**src/rtl/nco_channel_scheduler_pkg.sv**
```systemverilog
// Shared types and constants for the NCO channel scheduler.
package nco_channel_scheduler_pkg;

  typedef enum logic [1:0] {
    IDLE,
    RUN,
    FLUSH
  } state_t;

  // Number of tag-free issues needed to push the last real sample out of the LUT.
  localparam int unsigned FLUSH_ISSUES = 2;

  // Round-robin successor of v among n slots.
  function automatic int unsigned wrap_inc(input int unsigned v, input int unsigned n);
    return (v + 1 >= n) ? 0 : v + 1;
  endfunction

endpackage

```
**src/rtl/nco_channel_scheduler_if.sv**
```systemverilog
// Control, LUT-side and downstream-side signals of the NCO channel scheduler.
interface nco_channel_scheduler_if #(
  parameter int unsigned CH_W     = 2,
  parameter int unsigned ACC_W    = 24,
  parameter int unsigned PHASE_W  = 12,
  parameter int unsigned SINCOS_W = 16
);
  logic                  irun;
  logic                  isync;
  logic                  icfg_valid;
  logic [CH_W-1:0]       icfg_chan;
  logic [ACC_W-1:0]      icfg_inc;
  logic                  icfg_en;
  logic                  osc_valid;
  logic [PHASE_W-1:0]    osc_phase;
  logic                  isc_ready;
  logic [2*SINCOS_W-1:0] isc_data;
  logic                  itx_ready;
  logic                  otx_valid;
  logic [CH_W-1:0]       otx_chan;
  logic [2*SINCOS_W-1:0] otx_data;
  logic                  obusy;

  // Scheduler side.
  modport master (
    input  irun, isync, icfg_valid, icfg_chan, icfg_inc, icfg_en,
    input  isc_ready, isc_data, itx_ready,
    output osc_valid, osc_phase, otx_valid, otx_chan, otx_data, obusy
  );

  // Environment side: control source, LUT and downstream mixer bank.
  modport slave (
    output irun, isync, icfg_valid, icfg_chan, icfg_inc, icfg_en,
    output isc_ready, isc_data, itx_ready,
    input  osc_valid, osc_phase, otx_valid, otx_chan, otx_data, obusy
  );
endinterface

```
**src/rtl/nco_channel_scheduler_acc.sv**
```systemverilog
// Per-channel phase accumulator, increment and enable registers.
module nco_phase_acc_bank #(
  parameter int unsigned NOF_CH  = 4,
  parameter int unsigned CH_W    = 2,
  parameter int unsigned ACC_W   = 24,
  parameter int unsigned PHASE_W = 12
) (
  input  logic               clk,
  input  logic               rst_n,
  input  logic               sync,
  input  logic               cfg_valid,
  input  logic [CH_W-1:0]    cfg_chan,
  input  logic [ACC_W-1:0]   cfg_inc,
  input  logic               cfg_en,
  input  logic [CH_W-1:0]    ptr,
  input  logic               step,
  output logic [PHASE_W-1:0] phase,
  output logic               en
);

  logic [ACC_W-1:0] acc   [NOF_CH];
  logic [ACC_W-1:0] inc   [NOF_CH];
  logic             en_r  [NOF_CH];

  // Accumulate the slot being issued; sync overrides the same-edge accumulate.
  always_ff @(posedge clk or negedge rst_n) begin
    if (!rst_n) begin
      for (int unsigned i = 0; i < NOF_CH; i++) acc[i] <= '0;
    end else begin
      for (int unsigned i = 0; i < NOF_CH; i++) begin
        if (sync)
          acc[i] <= '0;
        else if (step && ptr == CH_W'(i))
          acc[i] <= acc[i] + inc[i];
      end
    end
  end

  // Config write port; the issuing slot already read the old values this cycle.
  always_ff @(posedge clk or negedge rst_n) begin
    if (!rst_n) begin
      for (int unsigned i = 0; i < NOF_CH; i++) begin
        inc[i]  <= '0;
        en_r[i] <= 1'b0;
      end
    end else if (cfg_valid) begin
      for (int unsigned i = 0; i < NOF_CH; i++) begin
        if (cfg_chan == CH_W'(i)) begin
          inc[i]  <= cfg_inc;
          en_r[i] <= cfg_en;
        end
      end
    end
  end

  // Read port indexed by ptr (mux form keeps non-power-of-2 NOF_CH in range).
  always_comb begin
    phase = '0;
    en    = 1'b0;
    for (int unsigned i = 0; i < NOF_CH; i++) begin
      if (ptr == CH_W'(i)) begin
        phase = acc[i][ACC_W-1 -: PHASE_W];
        en    = en_r[i];
      end
    end
  end

endmodule

```
**src/rtl/nco_channel_scheduler.sv**
```systemverilog
// Round-robin scheduler sharing one 2-stage sin/cos LUT among NOF_CH NCO channels.
module nco_channel_scheduler
  import nco_channel_scheduler_pkg::*;
#(
  parameter int unsigned NOF_CH   = 4,
  parameter int unsigned CH_W     = 2,
  parameter int unsigned ACC_W    = 24,
  parameter int unsigned PHASE_W  = 12,
  parameter int unsigned SINCOS_W = 16
) (
  input logic                    iclk,
  input logic                    iresetn,
  nco_channel_scheduler_if.master bus
);

  typedef struct packed {
    logic            en;
    logic [CH_W-1:0] chan;
  } tag_t;

  state_t                state;
  state_t                state_nxt;
  logic [CH_W-1:0]       ptr;
  tag_t                  t1;
  tag_t                  t2;
  tag_t                  tag_now;
  logic [1:0]            flush_cnt;
  logic                  issue;
  logic                  run_issue;
  logic [PHASE_W-1:0]    acc_phase;
  logic                  acc_en;
  logic [2*SINCOS_W-1:0] sample;

  assign issue     = (state != IDLE) && bus.isc_ready;
  assign run_issue = issue && (state == RUN);
  assign sample    = bus.isc_data;

  nco_phase_acc_bank #(
    .NOF_CH  (NOF_CH),
    .CH_W    (CH_W),
    .ACC_W   (ACC_W),
    .PHASE_W (PHASE_W)
  ) u_acc (
    .clk       (iclk),
    .rst_n     (iresetn),
    .sync      (bus.isync),
    .cfg_valid (bus.icfg_valid),
    .cfg_chan  (bus.icfg_chan),
    .cfg_inc   (bus.icfg_inc),
    .cfg_en    (bus.icfg_en),
    .ptr       (ptr),
    .step      (run_issue),
    .phase     (acc_phase),
    .en        (acc_en)
  );

  // State register.
  always_ff @(posedge iclk or negedge iresetn) begin
    if (!iresetn) state <= IDLE;
    else          state <= state_nxt;
  end

  // Next state: a flush always runs to completion before honouring irun again.
  always_comb begin
    state_nxt = state;
    unique case (state)
      IDLE:  if (bus.irun) state_nxt = RUN;
      RUN:   if (!bus.irun) state_nxt = FLUSH;
      FLUSH: begin
        if ((issue && flush_cnt == 2'(FLUSH_ISSUES - 1)) || (!t1.en && !t2.en))
          state_nxt = bus.irun ? RUN : IDLE;
      end
      default: state_nxt = IDLE;
    endcase
  end

  // Tag for the current slot; flush slots carry no sample.
  always_comb begin
    tag_now = '0;
    if (state == RUN) begin
      tag_now.en   = acc_en;
      tag_now.chan = ptr;
    end
  end

  // Slot pointer, tag pipe (advances in lockstep with the LUT) and flush counter.
  always_ff @(posedge iclk or negedge iresetn) begin
    if (!iresetn) begin
      ptr       <= '0;
      t1        <= '0;
      t2        <= '0;
      flush_cnt <= '0;
    end else begin
      if (run_issue) ptr <= CH_W'(wrap_inc(int'(ptr), NOF_CH));
      if (issue) begin
        t1 <= tag_now;
        t2 <= t1;
      end
      if (state != FLUSH) flush_cnt <= '0;
      else if (issue)     flush_cnt <= flush_cnt + 2'd1;
    end
  end

  // Outputs.
  always_comb begin
    bus.osc_valid = issue;
    bus.osc_phase = (state == RUN) ? acc_phase : '0;
    bus.otx_valid = t2.en;
    bus.otx_chan  = t2.chan;
    bus.otx_data  = sample;
    bus.obusy     = (state != IDLE);
  end

endmodule

```
**src/flat_wrapper.sv**
```systemverilog
// flat-port wrapper written by rule: the top's interface ports become plain ports
module nco_channel_scheduler_flat import nco_channel_scheduler_pkg::*;
#(
  parameter int unsigned NOF_CH   = 4,
  parameter int unsigned CH_W     = 2,
  parameter int unsigned ACC_W    = 24,
  parameter int unsigned PHASE_W  = 12,
  parameter int unsigned SINCOS_W = 16
)
  (iclk, iresetn, bus_irun, bus_isync, bus_icfg_valid, bus_icfg_chan, bus_icfg_inc, bus_icfg_en, bus_isc_ready, bus_isc_data, bus_itx_ready, bus_osc_valid, bus_osc_phase, bus_otx_valid, bus_otx_chan, bus_otx_data, bus_obusy);
  nco_channel_scheduler_if #(.CH_W(CH_W), .ACC_W(ACC_W), .PHASE_W(PHASE_W), .SINCOS_W(SINCOS_W)) bus_i ();
  input logic iclk;
  input logic iresetn;
  input wire logic [$bits(bus_i.irun)-1:0] bus_irun;
  input wire logic [$bits(bus_i.isync)-1:0] bus_isync;
  input wire logic [$bits(bus_i.icfg_valid)-1:0] bus_icfg_valid;
  input wire logic [$bits(bus_i.icfg_chan)-1:0] bus_icfg_chan;
  input wire logic [$bits(bus_i.icfg_inc)-1:0] bus_icfg_inc;
  input wire logic [$bits(bus_i.icfg_en)-1:0] bus_icfg_en;
  input wire logic [$bits(bus_i.isc_ready)-1:0] bus_isc_ready;
  input wire logic [$bits(bus_i.isc_data)-1:0] bus_isc_data;
  input wire logic [$bits(bus_i.itx_ready)-1:0] bus_itx_ready;
  output wire logic [$bits(bus_i.osc_valid)-1:0] bus_osc_valid;
  output wire logic [$bits(bus_i.osc_phase)-1:0] bus_osc_phase;
  output wire logic [$bits(bus_i.otx_valid)-1:0] bus_otx_valid;
  output wire logic [$bits(bus_i.otx_chan)-1:0] bus_otx_chan;
  output wire logic [$bits(bus_i.otx_data)-1:0] bus_otx_data;
  output wire logic [$bits(bus_i.obusy)-1:0] bus_obusy;
  assign bus_i.irun = bus_irun;
  assign bus_i.isync = bus_isync;
  assign bus_i.icfg_valid = bus_icfg_valid;
  assign bus_i.icfg_chan = bus_icfg_chan;
  assign bus_i.icfg_inc = bus_icfg_inc;
  assign bus_i.icfg_en = bus_icfg_en;
  assign bus_i.isc_ready = bus_isc_ready;
  assign bus_i.isc_data = bus_isc_data;
  assign bus_i.itx_ready = bus_itx_ready;
  assign bus_osc_valid = bus_i.osc_valid;
  assign bus_osc_phase = bus_i.osc_phase;
  assign bus_otx_valid = bus_i.otx_valid;
  assign bus_otx_chan = bus_i.otx_chan;
  assign bus_otx_data = bus_i.otx_data;
  assign bus_obusy = bus_i.obusy;
  nco_channel_scheduler #(.NOF_CH(NOF_CH), .CH_W(CH_W), .ACC_W(ACC_W), .PHASE_W(PHASE_W), .SINCOS_W(SINCOS_W)) u_core (.iclk(iclk), .iresetn(iresetn), .bus(bus_i));
endmodule
```
**config.mk**
```make
export PLATFORM = ihp-sg13g2
export DESIGN_NAME = nco_channel_scheduler_flat
export DESIGN_NICKNAME = d
export VERILOG_FILES = /design/src/rtl/nco_channel_scheduler_pkg.sv /design/src/rtl/nco_channel_scheduler_if.sv /design/src/rtl/nco_channel_scheduler_acc.sv /design/src/rtl/nco_channel_scheduler.sv /design/src/flat_wrapper.sv
export SDC_FILE = /design/constraint.sdc
export NUM_CORES = 1
export LEC_CHECK = 0
export ABC_CLOCK_PERIOD_IN_PS = 3800
export BUFFER_PORTS_ARGS = -buffer_cell sg13g2_buf_2
export CORE_MARGIN = 22
export CORE_UTILIZATION = 39
export CTS_BUF_LIST = sg13g2_buf_16
export DETAILED_ROUTE_END_ITERATION = 7
export PLACE_DENSITY = 0.54
export RECOVER_POWER = 100
export SYNTH_ARGS = -nofsm -noshare
export SYNTH_HDL_FRONTEND = slang
export SYNTH_SLANG_ARGS = --single-unit
```
**constraint.sdc**
```tcl
create_clock -name iclk -period 3.8 [get_ports iclk]
set_clock_uncertainty 0.2 [all_clocks]
set_input_delay 0.76 -clock iclk [delete_from_list [all_inputs] [get_ports iclk]]
set_output_delay 0.76 -clock iclk [all_outputs]
set_load 0.02 [all_outputs]
```
==> impl_metrics.tcl, run 1 <==
set metrics [dict create \
    path_class "reg2reg" \
    port_buffers 49 \
    endpoint_kind "flop" \
    die-area_sq_um 82100 \
    cp-start-kind "flop" \
    cp_data_arrival_time_ns 3.04 \
    ys.warnings.count 1 \
    worstSetupPathDepth 13 \
    finalPower_w 0.00657 \
    ys_seq_area_share_pct 44.4 \
    tightest_slew_ns 0.805 \
    critPathLaunch "u_core.u_acc.inc[50]" \
    drc 0 \
    finalMaxSlewViolations 0 \
    p_leak_nw 2210 \
    setup_viol 0 \
    syn_nets 1487 \
    core_area_sq_um 57600 \
    synth_common_cells "nor2_1, dfrbpq_1, nand2_1" \
    synth_top_area_share_pct 44.4 \
    r2r_slack_ns 0.69 \
    hold_viol_final 0 \
    drtIter0Drc 415 \
    clk_pin_slew_worst_paths_ns 0.03 \
    cp_max_fo 7 \
    cts-root-buf "buf_16" \
    cts_max_path_buffers 3 \
    yosysUniqueCellTypes 36 \
    synth.area.top_cells "dfrbpq_1, mux2_1, nor2_1" \
    wl_um 43100 \
    cpMaxStageDelayCell "a221oi_1" \
    drive_gt1_share_pct 4.60 \
    drv_fanout 0 \
    dieHeight_um 286 \
    cts_buffers 31 \
    clock-sinks 208 \
    rsz0062_at_grt "false" \
    layout.nets 1521 \
    antenna_cells 0 \
    min_path_type "reg2reg" \
    worst-path-buf-inv 0 \
    avgViaCountPerCell 6.38 \
    syn_avg_cell_area_sq_um 16.1 \
    slew_headroom_pct 67.9 \
    ioPinCount 115 \
    dr.pass1.iters 4 \
    whs_ns 0.0998 \
    dp_hpwl_um 32900 \
    worstRegToRegCells 13 \
    cts_tree "built" \
    synthCells 1421 \
    cts_resized 0 \
    yosysMostFrequentCell "nor2_1" \
    worst_path_largest_cell_delay_ns 0.43 \
    postCtsSetupBuffers 0 \
    worstSkewPairLatency_ns 0.25 \
    num_rows 63 \
    maxCapViolations 0 \
    crit_required_ns 3.73 \
    initial_core_util_pct 39.8 \
    cp_top_family "compound AO/OA/AOI/OAI gates" \
    ir_worst_vdd_v 0.00379 \
    antenna_found_initial 0 \
    yosys_most_used_dff "dfrbpq_1" \
    area_growth_pct 6.02 \
    overflow 0 \
    grt_pass1_wl_um 65800 \
    r2r_end "u_core.u_acc.acc[70]" \
    wl_per_cell_um 29.6 \
    yosysTopAreaCell "dfrbpq_1" \
    period_needed_ns 3.11 \
    r2r_start "u_core.u_acc.inc[50]" \
    crit_chain "a21oi_1 > a22oi_1 > a221oi_1 > a21oi_1 > o21ai_1 > a221oi_1 > nor3_1 > nor4_1 > a21oi_2 > o21ai_1 > mux2_2 > xor2_1 > nor2_1" \
    finalInstanceArea_sq_um 24300 \
    status "completed" \
    fp.dieW_um 286 \
    grt_max_degree 9 \
    fmax_ghz 0.321 \
    gr-usage-all-layers_pct 6.89 \
    tns_ns 0 \
    cts_htree_levels 2 \
    ys_seq_elements 208 \
    period_share_pct 81.9 \
    cp-endpoint "u_core.u_acc.acc[70]" \
    num_vias 9286 \
    synth_area_sq_um 22900 \
    p_per_area_nw_per_um2 270 \
    place.gp.congestion 0.469 \
    placed_cell_area_sq_um 22900 \
    grt_pass1_vias 9529 \
    hold_buffers 0 \
    taps 0 \
    drtAntennaViolNets 0 \
]
stage by stage:
stage | setup WS (ns) | std cells | utilization [%]
2_1_floorplan | 1.60 | 1421 | -
3_3_place_gp | 0.893 | 1422 | 39.7
3_5_place_dp | 0.901 | 1422 | 39.7
4_1_cts | 0.884 | 1455 | 42.3
5_1_grt | 0.338 | 1455 | 42.2
6_report | 0.686 | 1455 | 42.2
state kept, by name, summed over array words and instances, names as in the netlist:
name                  flops
u_core.flush_cnt          2
u_core.bus.otx_chan       2
u_core.u_acc.acc         96
u_core.state              2
u_core.u_acc.en_r         4
u_core.u_acc.inc         96
u_core.bus.otx_valid      1
u_core.ptr                2
u_core.t1                 3
power breakdown:
group	internal [W]	total [W]	switching, W
sequential	0.00337	0.00364	0.000269
clock	0.00126	0.00193	0.000666
combinational	0.000535	0.00101	0.000470
worst min-delay path by stage:
stage	from	cells after the start	to	slack (ns)
after floorplan	u_core.t1[0]	2	u_core.t1[0]	0.08
after global placement	u_core.u_acc.acc[47]	2	u_core.u_acc.acc[47]	0.1
after detailed placement	u_core.t1[0]	2	u_core.t1[0]	0.1
after CTS	u_core.t1[0]	2	u_core.t1[0]	0.10
after global routing	u_core.t1[0]	2	u_core.t1[0]	0.12
final	u_core.t1[0]	2	u_core.t1[0]	0.1
metal layers:
metal | GRT usage (%) | routed length, um | vias up | part of all wire [%]
Metal4 | 0.0212 | 362 | 0 | 0.84
Metal1 | - | - | 4960 | -
Metal5 | 0 | 0 | - | 0
Metal2 | 15.9 | 22200 | 4264 | 51
Metal3 | 12.0 | 20600 | 62 | 48
worst register-to-register path: stages, from the launching register on:
cell and delay (ns):
dfrbpq_1 0.26, a21oi_1 0.10, a22oi_1 0.16, a221oi_1 0.14, a21oi_1 0.20, o21ai_1 0.17, a221oi_1 0.43, nor3_1 0.13
nor4_1 0.42, a21oi_2 0.16, o21ai_1 0.23, mux2_2 0.23, xor2_1 0.10, nor2_1 0.05
logic make-up (layout without fill, tap and decap cells):
kind of cell	count (synthesis)	after routing	share of synthesized area, %
mux	113	113	10.1
flops	208	208	44.4
buf+inv	169	203	5.72
simple gates	545	545	19.7
xor+xnor	170	170	10.8
compound gates	216	216	9.30
cell usage in the layout (no fill, tap or decap), types with 10 or more instances in the layout:
master	Yosys	final
mux4_1	13	13
xnor2_1	108	108
o21ai_1	103	103
or2_1	22	22
nand2_1	118	118
xor2_1	62	62
nand4_1	10	10
dfrbpq_1	208	208
nand3_1	28	28
nor3_1	24	24
mux2_1	98	98
nor2_1	229	229
a21oi_1	65	66
nand2b_1	10	10
a22oi_1	14	14
a21o_1	20	20
nor4_1	13	14
and3_1	15	15
buf_2	4	27
a221oi_1	12	12
inv_1	39	39
buf_1	113	104
buf_16	0	33
and2_1	43	43
area by class of cell:
class                   instances  area [sq um]
inverters                      39           212
multi-input cells            1044         11400
clock buffers                  33          1500
flip-flops and latches        208         10200
repair buffers                131          1000
fillers                      3488         33300
Power figures use the tool's default switching activity.
==> run 2: changes to the inputs <==
--- a/config.mk
+++ b/config.mk
@@ -5,7 +5,7 @@
 export SDC_FILE = /design/constraint.sdc
 export NUM_CORES = 1
 export LEC_CHECK = 0
-export ABC_CLOCK_PERIOD_IN_PS = 3800
+export ABC_CLOCK_PERIOD_IN_PS = 3100
 export BUFFER_PORTS_ARGS = -buffer_cell sg13g2_buf_2
 export CORE_MARGIN = 22
 export CORE_UTILIZATION = 39
==> constraint.sdc (replaced) <==
create_clock -name iclk -period 3.1 [get_ports iclk]
set_clock_uncertainty 0.2 [all_clocks]
set_input_delay 0.62 -clock iclk [delete_from_list [all_inputs] [get_ports iclk]]
set_output_delay 0.62 -clock iclk [all_outputs]
set_load 0.02 [all_outputs]
==> impl_metrics.tcl, run 2 (same netlist as run 1, synthesis figures left out) <==
set metrics [dict create \
    hold_viol_final 0 \
    dieHeight_um 286 \
    wl_um 43000 \
    min_path_type "reg2reg" \
    p_per_area_nw_per_um2 330 \
    cts_tree "built" \
    clock-sinks 208 \
    worstRegToRegCells 13 \
    num_vias 9313 \
    finalMaxSlewViolations 0 \
    grt_pass1_wl_um 66400 \
    drv_fanout 0 \
    r2r_slack_ns 0.43 \
    antenna_cells 0 \
    num_rows 63 \
    finalInstanceArea_sq_um 24400 \
    cp_data_arrival_time_ns 2.60 \
    area_growth_pct 6.39 \
    wl_per_cell_um 29.4 \
    antenna_found_initial 0 \
    p_leak_nw 2200 \
    final_cell_mix "nor2_1, dfrbpq_1, nand2_1, buf_1, xnor2_1" \
    setup_viol 0 \
    finalPower_w 0.00805 \
    reg_top3 "u_core.u_acc.acc: 96 flops, u_core.u_acc.inc: 96 flops, u_core.u_acc.en_r: 4 flops" \
    hold_start "u_core.t1[0]" \
    dr.pass1.iters 4 \
    status "completed" \
    cts-root-buf "buf_16" \
    taps 0 \
    min_path_cells 2 \
    drtAntennaViolNets 0 \
    clk_pin_slew_worst_paths_ns 0.02 \
    cts_max_path_buffers 3 \
    die-area_sq_um 82100 \
    grt_max_degree 9 \
    crit_required_ns 3.03 \
    ioPinCount 115 \
    path_class "reg2reg" \
    layout_setup_ws_ns 0.433 \
    endpoint_kind "flop" \
    cts_htree_levels 2 \
    drc 0 \
    final_common_cell "nor2_1" \
    drive_gt1_share_pct 4.71 \
    fp.dieW_um 286 \
    fin_util_pct 42.3 \
    tns_ns 0 \
    ir_worst_vdd_v 0.00436 \
    initial_core_util_pct 39.8 \
    port_buffers 49 \
    fmax_ghz 0.375 \
    maxCapViolations 0 \
    cp-start-kind "flop" \
    drtIter0Drc 320 \
    place.gp.congestion 0.469 \
    grt_pass1_vias 9595 \
    cts_resized 0 \
    overflow 0 \
    cts_buffers 31 \
    r2r_end "u_core.u_acc.acc[23]" \
    placed_cell_area_sq_um 23000 \
    tightest_slew_ns 0.800 \
    worstSkewPairLatency_ns 0.25 \
    postCtsSetupBuffers 0 \
    period_share_pct 86.0 \
    layout.nets 1531 \
    dp_hpwl_um 33300 \
    core_area_sq_um 57600 \
    pre_cts_slack_ns 0.363 \
    period_needed_ns 2.67 \
    min_to "u_core.t1[0]" \
    rsz0062_at_grt "false" \
    hold_buffers 0 \
    r2r_start "u_core.u_acc.inc[1]" \
    slew_headroom_pct 68.1 \
    gr-usage-all-layers_pct 6.92 \
    cp_max_fo 7 \
    avgViaCountPerCell 6.36 \
]
[run 2: changes by cell type in the layout (fill, tap and decap cells not counted), sizes merged]
cell	previous run	this run
buf	164	174
[run 2: how the worst max path moves through the flow]
stage                     slack, ns                    to  depth (start not counted)                  from
after floorplan                0.90  u_core.u_acc.acc[70]                         14  u_core.u_acc.inc[52]
after global placement         0.39  u_core.u_acc.acc[70]                         13  u_core.u_acc.inc[48]
after detailed placement       0.36  u_core.u_acc.acc[70]                         13  u_core.u_acc.inc[48]
after CTS                      0.35  u_core.u_acc.acc[70]                         13  u_core.u_acc.inc[48]
after global routing           0.11  u_core.u_acc.acc[71]                         13  u_core.u_acc.inc[48]
final                          0.43  u_core.u_acc.acc[23]                         13   u_core.u_acc.inc[1]
[run 2: area by class of cell]
cell class,instances,area (sq um)
Clock buffer,33,1500
Multi-Input combinational cell,1044,11400
Inverter,39,212
Fill cell,3495,33200
Sequential cell,208,10200
Timing Repair Buffer,141,1070
[run 2: worst max-delay path, cell delays in order, from the launching register on]
cell	delay, ns
dfrbpq_1	0.25
nand4_1	0.12
and4_1	0.12
a221oi_1	0.26
o21ai_1	0.21
a21o_1	0.17
a21o_1	0.16
nand4_1	0.05
nand3_1	0.18
o21ai_1	0.22
o21ai_1	0.15
a21oi_1	0.13
mux2_1	0.19
mux2_1	0.13
[run 2: layer usage]
metal / wire (um) / track usage, % / part of all wire, % / vias up
Metal4: 514 / 0.106 / 1.2 / 2
Metal5: 13 / 0 / 0.030 / -
Metal1: - / - / - / 4988
Metal3: 20300 / 12.0 / 47 / 95
Metal2: 22200 / 16.0 / 52 / 4228
[run 2: report_power, final]
| part | internal, W | switching [W] |
|---|---|---|
| clock network | 0.00155 | 0.000817 |
| registers | 0.00413 | 0.000338 |
| logic | 0.000656 | 0.000564 |
[run 2: metrics by stage]
stage	instances	hold WS, ns
6_report	1465	0.105
5_1_grt	1465	0.128
4_1_cts	1465	0.107
3_5_place_dp	1432	0.0997
3_3_place_gp	1432	0.0962
2_1_floorplan	1421	0.0786
==> run 3: changes to the inputs <==
--- a/config.mk
+++ b/config.mk
@@ -7,6 +7,7 @@
 export LEC_CHECK = 0
 export ABC_CLOCK_PERIOD_IN_PS = 3100
 export BUFFER_PORTS_ARGS = -buffer_cell sg13g2_buf_2
+export CORE_ASPECT_RATIO = 0.9
 export CORE_MARGIN = 22
 export CORE_UTILIZATION = 39
 export CTS_BUF_LIST = sg13g2_buf_16
==> impl_metrics.tcl, run 3 (same netlist as run 1, synthesis figures left out) <==
set metrics [dict create \
    dieHeight_um 274 \
    postCtsSetupBuffers 0 \
    fmax_ghz 0.379 \
    wl_per_cell_um 29.1 \
    antenna_cells 0 \
    period_needed_ns 2.64 \
    tns_ns 0 \
    use_metal3_pct 11.8 \
    slew_headroom_pct 70.6 \
    r2r_start "u_core.u_acc.inc[48]" \
    worstSkewPairLatency_ns 0.26 \
    area_growth_pct 6.24 \
    grt_pass1_vias 9401 \
    use_metal2_pct 15.3 \
    wl_um 42500 \
    avgViaCountPerCell 6.27 \
    cts_buffers 31 \
    crit_required_ns 3.03 \
    ioPinCount 115 \
    metal2_length_um 21700 \
    taps 0 \
    hold_viol_final 0 \
    cts-root-buf "buf_16" \
    final_cell_mix "nor2_1, dfrbpq_1, nand2_1, xnor2_1, buf_1" \
    wl_metal4_um 535 \
    num_vias 9160 \
    cts_max_path_buffers 3 \
    maxCapViolations 0 \
    wl_metal3_um 20300 \
    setup_viol 0 \
    endpoint_kind "flop" \
    num_rows 60 \
    initial_core_util_pct 39.6 \
    cts_resized 0 \
    fp.dieW_um 300 \
    cts_tree "built" \
    cp-start-kind "flop" \
    drtIter0Drc 408 \
    drive_gt1_share_pct 4.73 \
    ir_worst_vdd_v 0.00530 \
    grt_pass1_wl_um 65500 \
    hold_start "u_core.t1[1]" \
    place.gp.congestion 0.470 \
    port_buffers 49 \
    pre_cts_slack_ns 0.456 \
    drv_fanout 0 \
    dr.pass1.iters 5 \
    rsz0062_at_grt "false" \
    p_per_area_nw_per_um2 330 \
    final_common_cell "nor2_1" \
    path_class "reg2reg" \
    dp_hpwl_um 33000 \
    layout.nets 1526 \
    clock-sinks 208 \
    reg_top3 "u_core.u_acc.acc: 96 flops, u_core.u_acc.inc: 96 flops, u_core.u_acc.en_r: 4 flops" \
    die-area_sq_um 82100 \
    antenna_found_initial 0 \
    drtAntennaViolNets 0 \
    status "completed" \
    finalMaxSlewViolations 0 \
    overflow 0 \
    cp_max_fo 5 \
    cp_data_arrival_time_ns 2.57 \
    layout_setup_ws_ns 0.463 \
    tightest_slew_ns 0.736 \
    grt_max_degree 9 \
    grtUsagemetal4_pct 0.191 \
    clk_pin_slew_worst_paths_ns 0.03 \
    hold_buffers 0 \
    busiest_layer "Metal2" \
    drc 0 \
    min_path_type "reg2reg" \
    core_area_sq_um 57900 \
    cts_htree_levels 2 \
    gr-usage-all-layers_pct 6.74 \
    critPathLaunch "u_core.u_acc.inc[48]" \
    p_leak_nw 2230 \
    period_share_pct 85.0 \
]
==> run 3: final timing paths <==
path,end,slack [ns],cells after the start
worst max-delay path,u_core.u_acc.acc[70],0.46,13
worst min-delay path,u_core.t1[1],0.10,2
worst max register to register,u_core.u_acc.acc[70],0.46,13
worst min register to register,u_core.t1[1],0.10,2
max in group asynchronous,u_core.u_acc.acc[73],1.29,4
min in group asynchronous,u_core.u_acc.acc[62],0.77,2
==> run 3: layer usage <==
layer	share of wire, %	vias to the layer above
Metal4	1.3	0
Metal2	51	4102
Metal3	48	85
Metal1	-	4973
Metal5	0	-
==> run 3: metrics by stage <==
| step | util [%] | cells | hold WS [ns] | cell area [sq um] | power [W] |
|---|---|---|---|---|---|
| floorplan | - | 1421 | 0.0786 | 22900 | 0.00543 |
| global placement | 39.6 | 1427 | 0.0923 | 22900 | 0.00569 |
| detailed placement | 39.6 | 1427 | 0.0969 | 22900 | 0.00571 |
| CTS | 42.2 | 1460 | 0.104 | 24400 | 0.00809 |
| global route | 42.1 | 1460 | 0.116 | 24400 | 0.00834 |
| finish | 42.1 | 1460 | 0.100 | 24400 | 0.00804 |
==> run 3: area by class of cell <==
type	instances	area, sq um
Timing Repair Buffer	136	1040
Sequential cell	208	10200
Inverter	39	212
Clock buffer	33	1500
Multi-Input combinational cell	1044	11400
Fill cell	3504	33600
==> run 3: worst max-delay path, stage by stage (launching register included) <==
cell and delay [ns]:
dfrbpq_1 0.22, nand3_1 0.12, a22oi_1 0.19, a221oi_1 0.15
a21oi_1 0.18, o21ai_1 0.16, a221oi_1 0.31, nor3_1 0.13
nor4_2 0.21, a21oi_2 0.11, o21ai_1 0.19, mux2_2 0.23
xor2_1 0.10, nor2_1 0.05
==> run 3: power by group <==
group          internal (W)  total [W]  switching [W]
Clock               0.00155    0.00237       0.000824
Combinational      0.000655    0.00122       0.000563
Sequential          0.00413    0.00445       0.000323
